===== src/rtl/tim_regs.sv =====
`default_nettype none
// ============================================================================
//  Module   : tim_regs
//  Purpose  : Memory-mapped control/status registers for the general-purpose
//             timer. Holds PSC/ARR preload and active (shadow) copies, the
//             enable/direction controls, and turns the core's asynchronous
//             reload pulse into a sticky update flag and a maskable irq.
//             Optional macro TIM_REGS_BUS_ERR_EN enables bus_err responses
//             for unmapped offsets, CNT writes and EGR reads.
//  Revision : 1.0 - initial release
// ============================================================================
module tim_regs #(
    parameter int          ADDR_W  = 5,
    parameter logic [15:0] ARR_RST = 16'hFFFF
) (
    input  logic              clk,
    input  logic              rst,
    input  logic              bus_req,
    input  logic              bus_we,
    input  logic [ADDR_W-1:0] bus_addr,
    input  logic [31:0]       bus_wdata,
    output logic              bus_ready,
    output logic [31:0]       bus_rdata,
    output logic              bus_err,
    output logic              tim_en,
    output logic              tim_countdown,
    output logic [15:0]       tim_psc,
    output logic [15:0]       tim_arr,
    input  logic [31:0]       timer_value,
    input  logic              timer_interrupt,
    output logic              irq
);

    localparam logic [2:0] c_slot_cr   = 3'd0;
    localparam logic [2:0] c_slot_psc  = 3'd1;
    localparam logic [2:0] c_slot_arr  = 3'd2;
    localparam logic [2:0] c_slot_sr   = 3'd3;
    localparam logic [2:0] c_slot_dier = 3'd4;
    localparam logic [2:0] c_slot_cnt  = 3'd5;
    localparam logic [2:0] c_slot_egr  = 3'd6;

    typedef enum logic [0:0] {
        S_IDLE = 1'b0,
        S_RESP = 1'b1
    } state_t;

    state_t state_q, state_d;

    logic        cen_q, cen_d, dir_q, dir_d, arpe_q, arpe_d, uie_q, uie_d;
    logic        uif_q, uif_d, ovr_q, ovr_d, irq_q, irq_d;
    logic        en_q, en_d, cdir_q, cdir_d;
    logic        sync1_q, sync1_d, sync2_q, sync2_d, sync3_q, sync3_d;
    logic [15:0] psc_pre_q, psc_pre_d, arr_pre_q, arr_pre_d;
    logic [15:0] psc_act_q, psc_act_d, arr_act_q, arr_act_d;
    logic [31:0] rdata_q, rdata_d;

    logic        w_hi_zero;
    logic [2:0]  w_slot;
    logic        w_accept, w_wr, w_edge, w_upd, w_ug;
    logic        w_clr_uif, w_clr_ovr;
    logic [31:0] w_rmux;
    logic        w_unused;

    // Address bits above the 8-slot window must be zero for a hit.
    generate
        if (ADDR_W > 5) begin : g_hi_decode
            assign w_hi_zero = (bus_addr[ADDR_W-1:5] == '0);
        end else begin : g_no_hi
            assign w_hi_zero = 1'b1;
        end
    endgenerate

    assign w_slot    = bus_addr[4:2];
    assign w_accept  = (state_q == S_IDLE) && bus_req;
    assign w_wr      = w_accept && bus_we && w_hi_zero;
    assign w_edge    = sync2_q && !sync3_q;
    assign w_ug      = w_wr && (w_slot == c_slot_egr) && bus_wdata[0];
    assign w_upd     = w_edge || w_ug;
    assign w_clr_uif = w_wr && (w_slot == c_slot_sr) && bus_wdata[0];
    assign w_clr_ovr = w_wr && (w_slot == c_slot_sr) && bus_wdata[1];
    assign w_unused  = ^{bus_addr[1:0], bus_wdata[31:16]};

    // Read-data mux; preload registers are what software reads back.
    always_comb begin
        w_rmux = 32'd0;
        if (w_hi_zero) begin
            case (w_slot)
                c_slot_cr:   w_rmux = {24'd0, arpe_q, 5'd0, dir_q, cen_q};
                c_slot_psc:  w_rmux = {16'd0, psc_pre_q};
                c_slot_arr:  w_rmux = {16'd0, arr_pre_q};
                c_slot_sr:   w_rmux = {30'd0, ovr_q, uif_q};
                c_slot_dier: w_rmux = {31'd0, uie_q};
                c_slot_cnt:  w_rmux = timer_value;
                default:     w_rmux = 32'd0;
            endcase
        end
    end

    // Bus handshake FSM: accept in IDLE, respond for one cycle in RESP.
    always_comb begin
        state_d = state_q;
        case (state_q)
            S_IDLE:  if (bus_req) state_d = S_RESP;
            S_RESP:  state_d = S_IDLE;
            default: state_d = S_IDLE;
        endcase
    end

    // Next-state for registers, shadow copies, flags and synchroniser.
    always_comb begin
        cen_d     = cen_q;
        dir_d     = dir_q;
        arpe_d    = arpe_q;
        uie_d     = uie_q;
        psc_pre_d = psc_pre_q;
        arr_pre_d = arr_pre_q;
        psc_act_d = psc_act_q;
        arr_act_d = arr_act_q;
        rdata_d   = 32'd0;
        sync1_d   = timer_interrupt;
        sync2_d   = sync1_q;
        sync3_d   = sync2_q;
        en_d      = cen_q;
        cdir_d    = dir_q;

        if (w_accept && !bus_we) rdata_d = w_rmux;

        if (w_wr) begin
            case (w_slot)
                c_slot_cr: begin
                    cen_d  = bus_wdata[0];
                    dir_d  = bus_wdata[1];
                    arpe_d = bus_wdata[7];
                end
                c_slot_psc:  psc_pre_d = bus_wdata[15:0];
                c_slot_arr:  arr_pre_d = bus_wdata[15:0];
                c_slot_dier: uie_d     = bus_wdata[0];
                default: ;
            endcase
        end

        // Stopped timer: shadows track preload. Running: PSC waits for an
        // update event, ARR waits only when auto-reload preload is on.
        if (!cen_q || w_upd) begin
            psc_act_d = psc_pre_q;
            arr_act_d = arr_pre_q;
        end else if (!arpe_q) begin
            arr_act_d = arr_pre_q;
        end

        // A set in the same cycle as a clear wins; OVR flags a lost update.
        ovr_d = w_clr_ovr ? 1'b0 : ovr_q;
        if (w_edge && uif_q && !w_clr_uif) ovr_d = 1'b1;
        uif_d = w_edge ? 1'b1 : (w_clr_uif ? 1'b0 : uif_q);
        irq_d = uif_d && uie_d;
    end

    // State and register storage.
    always_ff @(posedge clk or posedge rst) begin
        if (rst) begin
            state_q   <= S_IDLE;
            cen_q     <= 1'b0;
            dir_q     <= 1'b0;
            arpe_q    <= 1'b0;
            uie_q     <= 1'b0;
            uif_q     <= 1'b0;
            ovr_q     <= 1'b0;
            irq_q     <= 1'b0;
            en_q      <= 1'b0;
            cdir_q    <= 1'b0;
            sync1_q   <= 1'b0;
            sync2_q   <= 1'b0;
            sync3_q   <= 1'b0;
            psc_pre_q <= 16'd0;
            arr_pre_q <= ARR_RST;
            psc_act_q <= 16'd0;
            arr_act_q <= ARR_RST;
            rdata_q   <= 32'd0;
        end else begin
            state_q   <= state_d;
            cen_q     <= cen_d;
            dir_q     <= dir_d;
            arpe_q    <= arpe_d;
            uie_q     <= uie_d;
            uif_q     <= uif_d;
            ovr_q     <= ovr_d;
            irq_q     <= irq_d;
            en_q      <= en_d;
            cdir_q    <= cdir_d;
            sync1_q   <= sync1_d;
            sync2_q   <= sync2_d;
            sync3_q   <= sync3_d;
            psc_pre_q <= psc_pre_d;
            arr_pre_q <= arr_pre_d;
            psc_act_q <= psc_act_d;
            arr_act_q <= arr_act_d;
            rdata_q   <= rdata_d;
        end
    end

`ifdef TIM_REGS_BUS_ERR_EN
    logic err_q, err_d;
    logic w_err;

    assign w_err = !w_hi_zero || (w_slot == 3'd7)
                 || (bus_we && (w_slot == c_slot_cnt))
                 || (!bus_we && (w_slot == c_slot_egr));

    // Error response is latched with the access and shown during RESP.
    always_comb begin
        err_d = 1'b0;
        if (w_accept) err_d = w_err;
    end

    // Error flag storage.
    always_ff @(posedge clk or posedge rst) begin
        if (rst) err_q <= 1'b0;
        else     err_q <= err_d;
    end

    assign bus_err = err_q;
`else
    assign bus_err = 1'b0;
`endif

    assign bus_ready     = (state_q == S_RESP);
    assign bus_rdata     = rdata_q;
    assign tim_en        = en_q;
    assign tim_countdown = cdir_q;
    assign tim_psc       = psc_act_q;
    assign tim_arr       = arr_act_q;
    assign irq           = irq_q;

endmodule
`default_nettype wire

===== config.mk =====
export PLATFORM = asap7
export DESIGN_NAME = tim_regs
export DESIGN_NICKNAME = d
export VERILOG_FILES = /design/src/rtl/tim_regs.sv
export SDC_FILE = /design/constraint.sdc
export NUM_CORES = 1
export LEC_CHECK = 0
export ABC_AREA = 1
export BUFFER_PORTS_ARGS = -buffer_cell BUFx2_ASAP7_75t_R
export CAP_MARGIN = 20
export CORE_ASPECT_RATIO = 2
export CORE_MARGIN = 1.5
export CORE_UTILIZATION = 56
export CORNER = WC
export CTS_BUF_LIST = BUFx4_ASAP7_75t_R BUFx8_ASAP7_75t_R
export DETAILED_ROUTE_END_ITERATION = 10
export PLACE_DENSITY = 0.83
export SLEW_MARGIN = 20
export SYNTH_ARGS = -nofsm -noshare
export SYNTH_HDL_FRONTEND = slang
export SYNTH_SLANG_ARGS = --single-unit

===== constraint.sdc =====
# times in ps, capacitances in fF
create_clock -name clk -period 1090 [get_ports clk]
set_clock_uncertainty 10 [all_clocks]
set_input_delay 218 -clock clk [delete_from_list [all_inputs] [get_ports clk]]
set_output_delay 218 -clock clk [all_outputs]
set_load 3 [all_outputs]

==> run metrics, run 1 <==
CP Max Fanout 18; r2r worst-path depth 5; area of the multi-input gates 25.31 um2; first-pass GRT wire length between 2000 and 2500 um; status complete, no violations; n_diodes 0; crit path DAT 614 ps; CP startpoint bus_addr[4]; die height 19.37 um; average size of a mapped cell approximately 0.15 um2; Initial DRC Count ~110; Synth Flop Type DFFASRHQNx1; Final ANT Viol Nets 0; post-DR vias/cell 5.608; Cell Area, Synth 75.04 um2; Max-Cap Viols 0; H-tree lvl count 3; Yosys top cell by area DFFASRHQNx1; drt total wl 1404 um; Setup CP Type in2reg; GR Overflow Total 0; Pre-Repair DR Iteration Count 2; Reg-to-Reg End arr_pre_q[12]; CP peak stage delay 116 ps; GR Util All Layers 0.08158; placement row count 60; critical path depth 6; YS warnings 1; Filler Cell Count 737; ys async rst share 1.000; synth cell count leaders INVx1, DFFASRHQNx1, OAI21x1; top cells by area, synth DFFASRHQNx1, OAI21x1, INVx1; core region area 132.1 um2; reg2reg start bus_ready; Finished Layout Cells 862; DIE WIDTH 11.19 um; total clock sinks 109; Num CTS Buffers 9; vias in the first global route 4678; hold buffers post-CTS 0; r2r setup slk 647 ps; Post-Synthesis Cells ~510; Slew Limit Fails 0; Synth Register Bits 109; die area 216.7 um2; placed cells ~840; via count 4834; hpwl dp 1148 um; DRC violations left 0; CTS tree built; WL per Instance 1.629 um; critical path capture point bus_rdata[10]; slowest CP cell BUFx2; cell mode on critical path BUFx2; Fin Setup TNS 0 ps; CTS clock-pin slew for the worst setup and hold paths between 40 and 50 ps; period utilization 0.5172; minimum clock period 563.8 ps; worst-case clock buffer depth 2; RePlAce Congestion 0.5152; Seq. cell area 41.32 um2; Fmax 1774 MHz; nets 811; worst-path cell chain BUFx2, INVx1, NOR2x1, BUFx2, AOI22x1, AOI21x1; Clk Tree Root Cell BUFx4; Peak VDD IR 0.0007767 V; I/O pin cnt between 100 and 150; Critical Path Source Type input port; delay-heaviest family, CP buffers and inverters; Synth top area share 0.5506; post-CTS sizing 0; Slew @ Worst Pin 222.8 ps; PwrDens 2290 nW/um2; initial core utilization 0.5681; pin count of the biggest net entering global routing 66; Pleak 809.8 nW; CP bufs+invs 3; Layout area overhead 23.35%; Seq/Total Area, Yosys 0.5506; postcts setup bufs 0; PortBufs 123; worst hold path type reg2reg; max_slew headroom 0.3039; later-pin clock latency in the skew report just under 100 ps; top-count cell post-synth INVx1; Hold Fails Final Rpt 0; count of cell types in the netlist 24; CP endpoint kind flop; CP required 1141 ps; # setup viols final 0; share of post-route cells with drive strength above 1 0.2237; unrepaired setup endpoints after global routing no
[sequential cells by signal, summed over array words and instances (netlist names), 16 cells and up]
name       flops
tim_arr       16
tim_psc       16
psc_pre_q     16
arr_pre_q     16
bus_rdata     32
[cells by family (layout without fill, tap and decap cells)]
| kind of cell | Yosys count | count (layout) | synth area share |
|---|---|---|---|
| buffers and inverters | 158 | 281 | 0.1109 |
| AOI/OAI and AO/OA | 125 | 125 | 0.1877 |
| and+or+nand+nor | 117 | 117 | 0.1496 |
| DFF | 109 | 109 | 0.5506 |
| other | 2 | 110 | 0.001166 |
[layout by cell type (no fill, tap or decap)]
cell type    count
TIEHIx1        109
BUFx16f          1
INVx1          129
NOR2x2           2
BUFx3            1
OAI21x1         54
INVx4            2
INVx2            3
NAND3x1          5
INVx3            4
NAND2x2          5
DFFASRHQNx1    109
BUFx4           10
AND2x2           4
BUFx12f          1
NOR3x1           3
AOI22x1         17
BUFx2          126
TIELOx1          1
NOR2x1          41
AO21x2           2
AO21x1          33
AOI21x1         19
NAND2x1         37
BUFx5            1
BUFx4f           2
OR2x2            1
AND3x1          19
INVx6            1
[layer usage]
metal	vias up	global-route usage	wire length [um]
M5	0	0.03149	84
M7	-	0	0
M2	2591	0.1621	464
M3	286	0.1800	738
M6	0	0	0
M1	1887	-	-
M4	70	0.02405	117
[worst min path at each step]
stage / endpoint / cells after the start / from / slack, ps
finish: sync2_q / 1 / sync1_q / 60
global route: sync2_q / 1 / sync1_q / 64
CTS: sync2_q / 1 / sync1_q / 60
detailed placement: sync2_q / 1 / sync1_q / 61
global placement: sync2_q / 1 / sync1_q / 59
floorplan: sync2_q / 1 / sync1_q / 57
[cell type report]
class / instances / area share
well taps: 120 / 0.03780
repair buffers: 132 / 0.1103
tie cells: 110 / 0.05198
clock inverters: 6 / 0.005040
multi-input cells: 242 / 0.2734
inverters: 133 / 0.06410
flip-flops and latches: 109 / 0.4464
clock buffers: 10 / 0.01103
[through the flow]
step	instance area (um2)	total power, mW	setup WS [ps]	util	hold WS [ps]
global placement	90.26	0.1680	397.9	0.6833	59.10
global route	92.57	0.2200	517.5	0.7008	64.26
floorplan	79.77	0.1525	112.6	-	57.23
finish	92.57	0.2119	526.2	0.7008	59.64
detailed placement	90.50	0.1700	427.4	0.6851	61.12
CTS	91.99	0.2127	532.9	0.6964	60.24
[where the power goes]
part | switching [mW] | total [mW] | internal [mW]
combinational | 0.0444 | 0.0698 | 0.0248
sequential | 0.00835 | 0.0978 | 0.0892
clock | 0.0294 | 0.0444 | 0.0149
(Power assumes the default switching activity.)
==> inputs of run 2 (changes only) <==
- CORE_UTILIZATION: 56 -> 51
- PLACE_DENSITY: 0.83 -> 0.79
- clock period: 1090 -> 480 ps (I/O delays scaled with it)
==> run metrics, run 2 (same netlist as run 1, synthesis figures left out) <==
I/O pin cnt 143 (unchanged); Max-Cap Viols 0 (unchanged); Fin Setup TNS 0 ps (unchanged); status complete, no violations (unchanged); Worst Hold Margin 5.323 ps (was 59.64 ps); vias in the first global route 4965 (was 4678); first-pass GRT wire length 2428 um (was 2274 um); later-pin clock latency in the skew report 102 ps (was 96 ps); CP bufs+invs 2 (was 3); Setup CP Type reg2reg (was in2reg); worst-case clock buffer depth 2 (unchanged); slowest CP cell DFFASRHQNx1 (was BUFx2); post-DR vias/cell 5.591 (was 5.608); minimum clock period about 400 ps; Final ANT Viol Nets 0 (unchanged); core region area 145.1 um2 (was 132.1 um2); CP Max Fanout 17 (was 18); CP peak stage delay 120 ps (was 116 ps); die area 233.3 um2 (was 216.7 um2); area of the multi-input gates 25.31 um2 (unchanged); number of flip-flops in the largest register 32 (unchanged); Hold Path Cell Cnt 3 (was 1); DRT M2 WL 496 um (was 464 um); Hold Fails Final Rpt 0 (unchanged); commonest non-fill, non-tap cell in the layout BUFx2 (was INVx1); share of post-route cells with drive strength above 1 0.2500 (was 0.2237); n_diodes 0 (unchanged); Critical Path Source Type flop (was input port); DIE WIDTH 11.58 um (was 11.19 um); initial core utilization 0.5171 (was 0.5681); dpl ws 47.37 ps (was 427.4 ps); unrepaired setup endpoints after global routing no (unchanged); crit path DAT 470 ps (was 614 ps); total clock sinks 109 (unchanged); drt total wl 1483 um (was 1404 um); Finished Layout Cells 894 (was 862); GR Util All Layers 0.07985 (was 0.08158); die height 20.15 um (was 19.37 um); WL per Instance 1.659 um (was 1.629 um); PortBufs 123 (unchanged); postcts setup bufs 0 (unchanged); period utilization 0.8410; hpwl dp 1212 um (was 1148 um); max_slew headroom 0.5066 (was 0.3039); hold buffers post-CTS 18 (was 0); worst-path cell chain NAND3x1, INVx2, NAND2x2, BUFx6f, AO21x1 (was BUFx2, INVx1, NOR2x1, BUFx2, AOI22x1, AOI21x1); worst hold path type in2reg (was reg2reg); placement row count 63 (was 60); M3 WL 823 um (was 738 um); commonest non-fill, non-tap cells in the layout BUFx2, INVx1, DFFASRHQNx1, TIEHIx1, OAI21x1 (was INVx1, BUFx2, DFFASRHQNx1, TIEHIx1, OAI21x1); post-route setup slack 76.30 ps (was 526.2 ps); PwrDens 5212 nW/um2 (was 2290 nW/um2); CP required 546 ps (was 1141 ps); Pleak 844.6 nW (was 809.8 nW); DRC violations left 0 (unchanged); Pre-Repair DR Iteration Count 4 (was 2); Slew Limit Fails 0 (unchanged); CP endpoint kind flop (unchanged); GR Overflow Total 0 (unchanged); CTS clock-pin slew for the worst setup and hold paths 52 ps (was 45 ps); DR top layer M5 (unchanged); total power 499.3 uW (was 211.9 uW); placed cells 858 (was 844); post-layout util 0.6601 (was 0.7008); pin count of the biggest net entering global routing 38 (was 66); via count 4998 (was 4834); Peak VDD IR 0.002262 V (was 0.0007767 V); delay-heaviest family, CP flip-flops (was buffers and inverters); RePlAce Congestion 0.5151 (was 0.5152); Fmax 2477 MHz; # setup viols final 0 (unchanged); Initial DRC Count 92 (was 107); Seq. cell area 41.32 um2 (unchanged); Slew @ Worst Pin 157.9 ps (was 222.8 ps); r2r worst-path depth 5 (unchanged); final instance area 95.81 um2 (was 92.57 um2); Num CTS Buffers 9 (unchanged); post-CTS sizing 0 (unchanged); Layout area overhead 27.67% (was 23.35%); nets 837 (was 811); Clk Tree Root Cell BUFx4 (unchanged); H-tree lvl count 3 (unchanged); critical path depth 5 (was 6); dpl cell area 91.52 um2 (was 90.50 um2); CTS tree built (unchanged); Filler Cell Count 771 (was 737); WL M4 95 um (was 117 um)
[run 2: cell types whose count changed in the layout (fill, tap and decap cells not counted), sizes merged]
cell and delta:
INV -4, BUF +25, CKINVDC +5
[run 2: tightest hold or removal path: cells and delay by family]
kind / cells / cell delay, ps
buffers and inverters: 1 / 24
AO/OA/AOI/OAI: 2 / 28
[run 2: path summary, 6_finish.rpt]
check                                     from       endpoint  slack [ps]
worst max register to register       bus_ready  psc_pre_q[10]          76
max in group asynchronous                  rst          cen_q         268
worst min-delay path            timer_value[8]   bus_rdata[8]           5
min in group asynchronous                  rst    tim_psc[10]          22
worst max-delay path                 bus_ready  psc_pre_q[10]          76
worst min register to register          cdir_d  tim_countdown          58
[run 2: area by class of cell]
cell class | count | share of cell area
Clock buffer | 9 | 0.009588
Clock inverter | 7 | 0.01994
Inverter | 133 | 0.06209
Multi-Input combinational cell | 242 | 0.2642
Sequential cell | 109 | 0.4313
Tap cell | 126 | 0.03835
Tie cell | 110 | 0.05022
Timing Repair Buffer | 158 | 0.1243
[run 2: layer usage]
layer  GRT usage  vias to the layer above
M1             -                     1939
M2        0.1593                     2740
M3        0.1797                      255
M4       0.02071                       64
M5       0.02755                        0
M6             0                        0
M7             0                        -
[run 2: power by group]
group          internal (mW)  switching [mW]  total, mW
Combinational         0.0570           0.102      0.160
Sequential             0.203          0.0193      0.222
Clock                 0.0374          0.0798      0.117
Total                  0.297           0.202      0.499
==> inputs of run 3 (changes only) <==
- CORE_UTILIZATION: 51 -> 56
- PLACE_DENSITY: 0.79 -> 0.83
- clock period: 480 -> 388 ps (I/O delays scaled with it)
==> run metrics, run 3 (same netlist as run 1, synthesis figures left out) <==
Initial DRC Count 85 (was 92); CP bufs+invs 3 (was 2); post-layout util 0.7374 (was 0.6601); worst-path cell chain BUFx3, INVx2, BUFx3 (was NAND3x1, INVx2, NAND2x2, BUFx6f, AO21x1); PortBufs 123 (unchanged); vias in the first global route 5048 (was 4965); Pre-Repair DR Iteration Count 3 (was 4); later-pin clock latency in the skew report 98 ps (was 102 ps); M3 usage 0.1958 (was 0.1797); initial core utilization 0.5681 (was 0.5171); Filler Cell Count 696 (was 771); Setup CP Type reg2out (was reg2reg); pin count of the biggest net entering global routing 44 (was 38); Layout area overhead 29.80% (was 27.67%); CP endpoint kind output port (was flop); CP peak stage delay 110 ps (was 120 ps); slowest CP cell DFFASRHQNx1 (unchanged); die area 216.7 um2 (was 233.3 um2); post-DR vias/cell 5.522 (was 5.591); I/O pin cnt 143 (unchanged); Slew Limit Fails 0 (unchanged); via count 5064 (was 4998); Slew @ Worst Pin 167.8 ps (was 157.9 ps); core region area 132.1 um2 (was 145.1 um2); dpl ws -8.413 ps (was 47.37 ps); placed cells 864 (was 858); minimum clock period 376.8 ps; placement row count 60 (was 63); number of flip-flops in the largest register 32 (unchanged); grt M2 use 0.1670 (was 0.1593); Hold Fails Final Rpt 0 (unchanged); cell mode on critical path BUFx3; post-route setup slack 11.21 ps (was 76.30 ps); CTS tree built (unchanged); Finished Layout Cells 917 (was 894); crit path DAT 289 ps (was 470 ps); die height 19.37 um (was 20.15 um); PwrDens 6285 nW/um2 (was 5212 nW/um2); commonest non-fill, non-tap cell in the layout BUFx2 (unchanged); Clk Tree Root Cell BUFx4 (unchanged); worst hold path type in2reg (unchanged); share of post-route cells with drive strength above 1 0.2785 (was 0.2500); Critical Path Source Type flop (unchanged); GR Overflow Total 0 (unchanged); # setup viols final 0 (unchanged); Pleak 882.1 nW (was 844.6 nW); GRT M4 Usage 0.01976 (was 0.02071); Peak VDD IR 0.002028 V (was 0.002262 V); total power 612.3 uW (was 499.3 uW); first-pass GRT wire length 2379 um (was 2428 um); H-tree lvl count 3 (unchanged); Num CTS Buffers 9 (unchanged); final instance area 97.41 um2 (was 95.81 um2); status complete, no violations (unchanged); hpwl dp 1213 um (was 1212 um); grt peak-use layer M3 (unchanged); drt total wl 1466 um (was 1483 um); GR Util All Layers 0.08524 (was 0.07985); Max-Cap Viols 0 (unchanged); RePlAce Congestion 0.5198 (was 0.5151); Final ANT Viol Nets 0 (unchanged); DRC violations left 0 (unchanged); CTS clock-pin slew for the worst setup and hold paths 51 ps (was 52 ps); commonest non-fill, non-tap cells in the layout BUFx2, INVx1, DFFASRHQNx1, TIEHIx1, OAI21x1 (unchanged); n_diodes 0 (unchanged); Fmax 2654 MHz; DIE WIDTH 11.19 um (was 11.58 um); nets 866 (was 837); CP required 300 ps (was 546 ps); Worst Hold Margin 8.328 ps (was 5.323 ps); WL per Instance 1.599 um (was 1.659 um); CP Max Fanout 2 (was 17); worst-case clock buffer depth 2 (unchanged); period utilization 0.9711; max_slew headroom 0.4755 (was 0.5066); dpl cell area 92.35 um2 (was 91.52 um2); Fin Setup TNS 0 ps (unchanged); total clock sinks 109 (unchanged); delay-heaviest family, CP flip-flops (unchanged)
run 3: routing by layer:
metal,vias to the layer above,wire length [um]
M3,274,801
M2,2728,487
M5,0,70
M7,-,0
M4,65,106
M6,0,0
M1,1997,-
run 3: where the power goes:
group          switching [mW]  internal (mW)  total, mW
clock network          0.0901         0.0458      0.136
logic                   0.127         0.0738      0.202
registers              0.0239          0.251      0.275
run 3: cell type report:
class,instances,area (um2),area share
well taps,120,3.499,0.03592
repair buffers,187,14.20,0.1458
flip-flops and latches,109,41.32,0.4242
multi-input cells,242,25.31,0.2598
clock buffers,10,1.021,0.01048
tie cells,110,4.811,0.04939
inverters,133,5.963,0.06122
clock inverters,6,1.283,0.01317
run 3: worst paths after layout:
path | startpoint | to | slack [ps] | depth (start not counted)
setup / recovery | bus_ready | bus_ready | 11 | 3
hold / removal | timer_value[28] | bus_rdata[28] | 8 | 3
setup reg to reg | bus_ready | bus_rdata[18] | 15 | 5
max in group asynchronous | rst | cen_q | 188 | 4
min in group asynchronous | rst | tim_psc[9] | 15 | 3
hold reg to reg | sync1_q | sync2_q | 59 | 1
run 3: worst register-to-register path, delay by kind of cell (launching register included):
family	cells	stage delay (ps)
buffers and inverters	3	132
and+or+nand+nor	2	101
DFF	1	103
run 3: what timing repair did:
| action | CTS | global route |
|---|---|---|
| endpoints found under the setup margin | 1 | 1 |
| setup buffers | 0 | 1 |
| gates cloned | 0 | 0 |
| hold buffers | 36 | 0 |
| hold endpoints to repair | 41 | 0 |
| gates resized for setup | 2 | 2 |
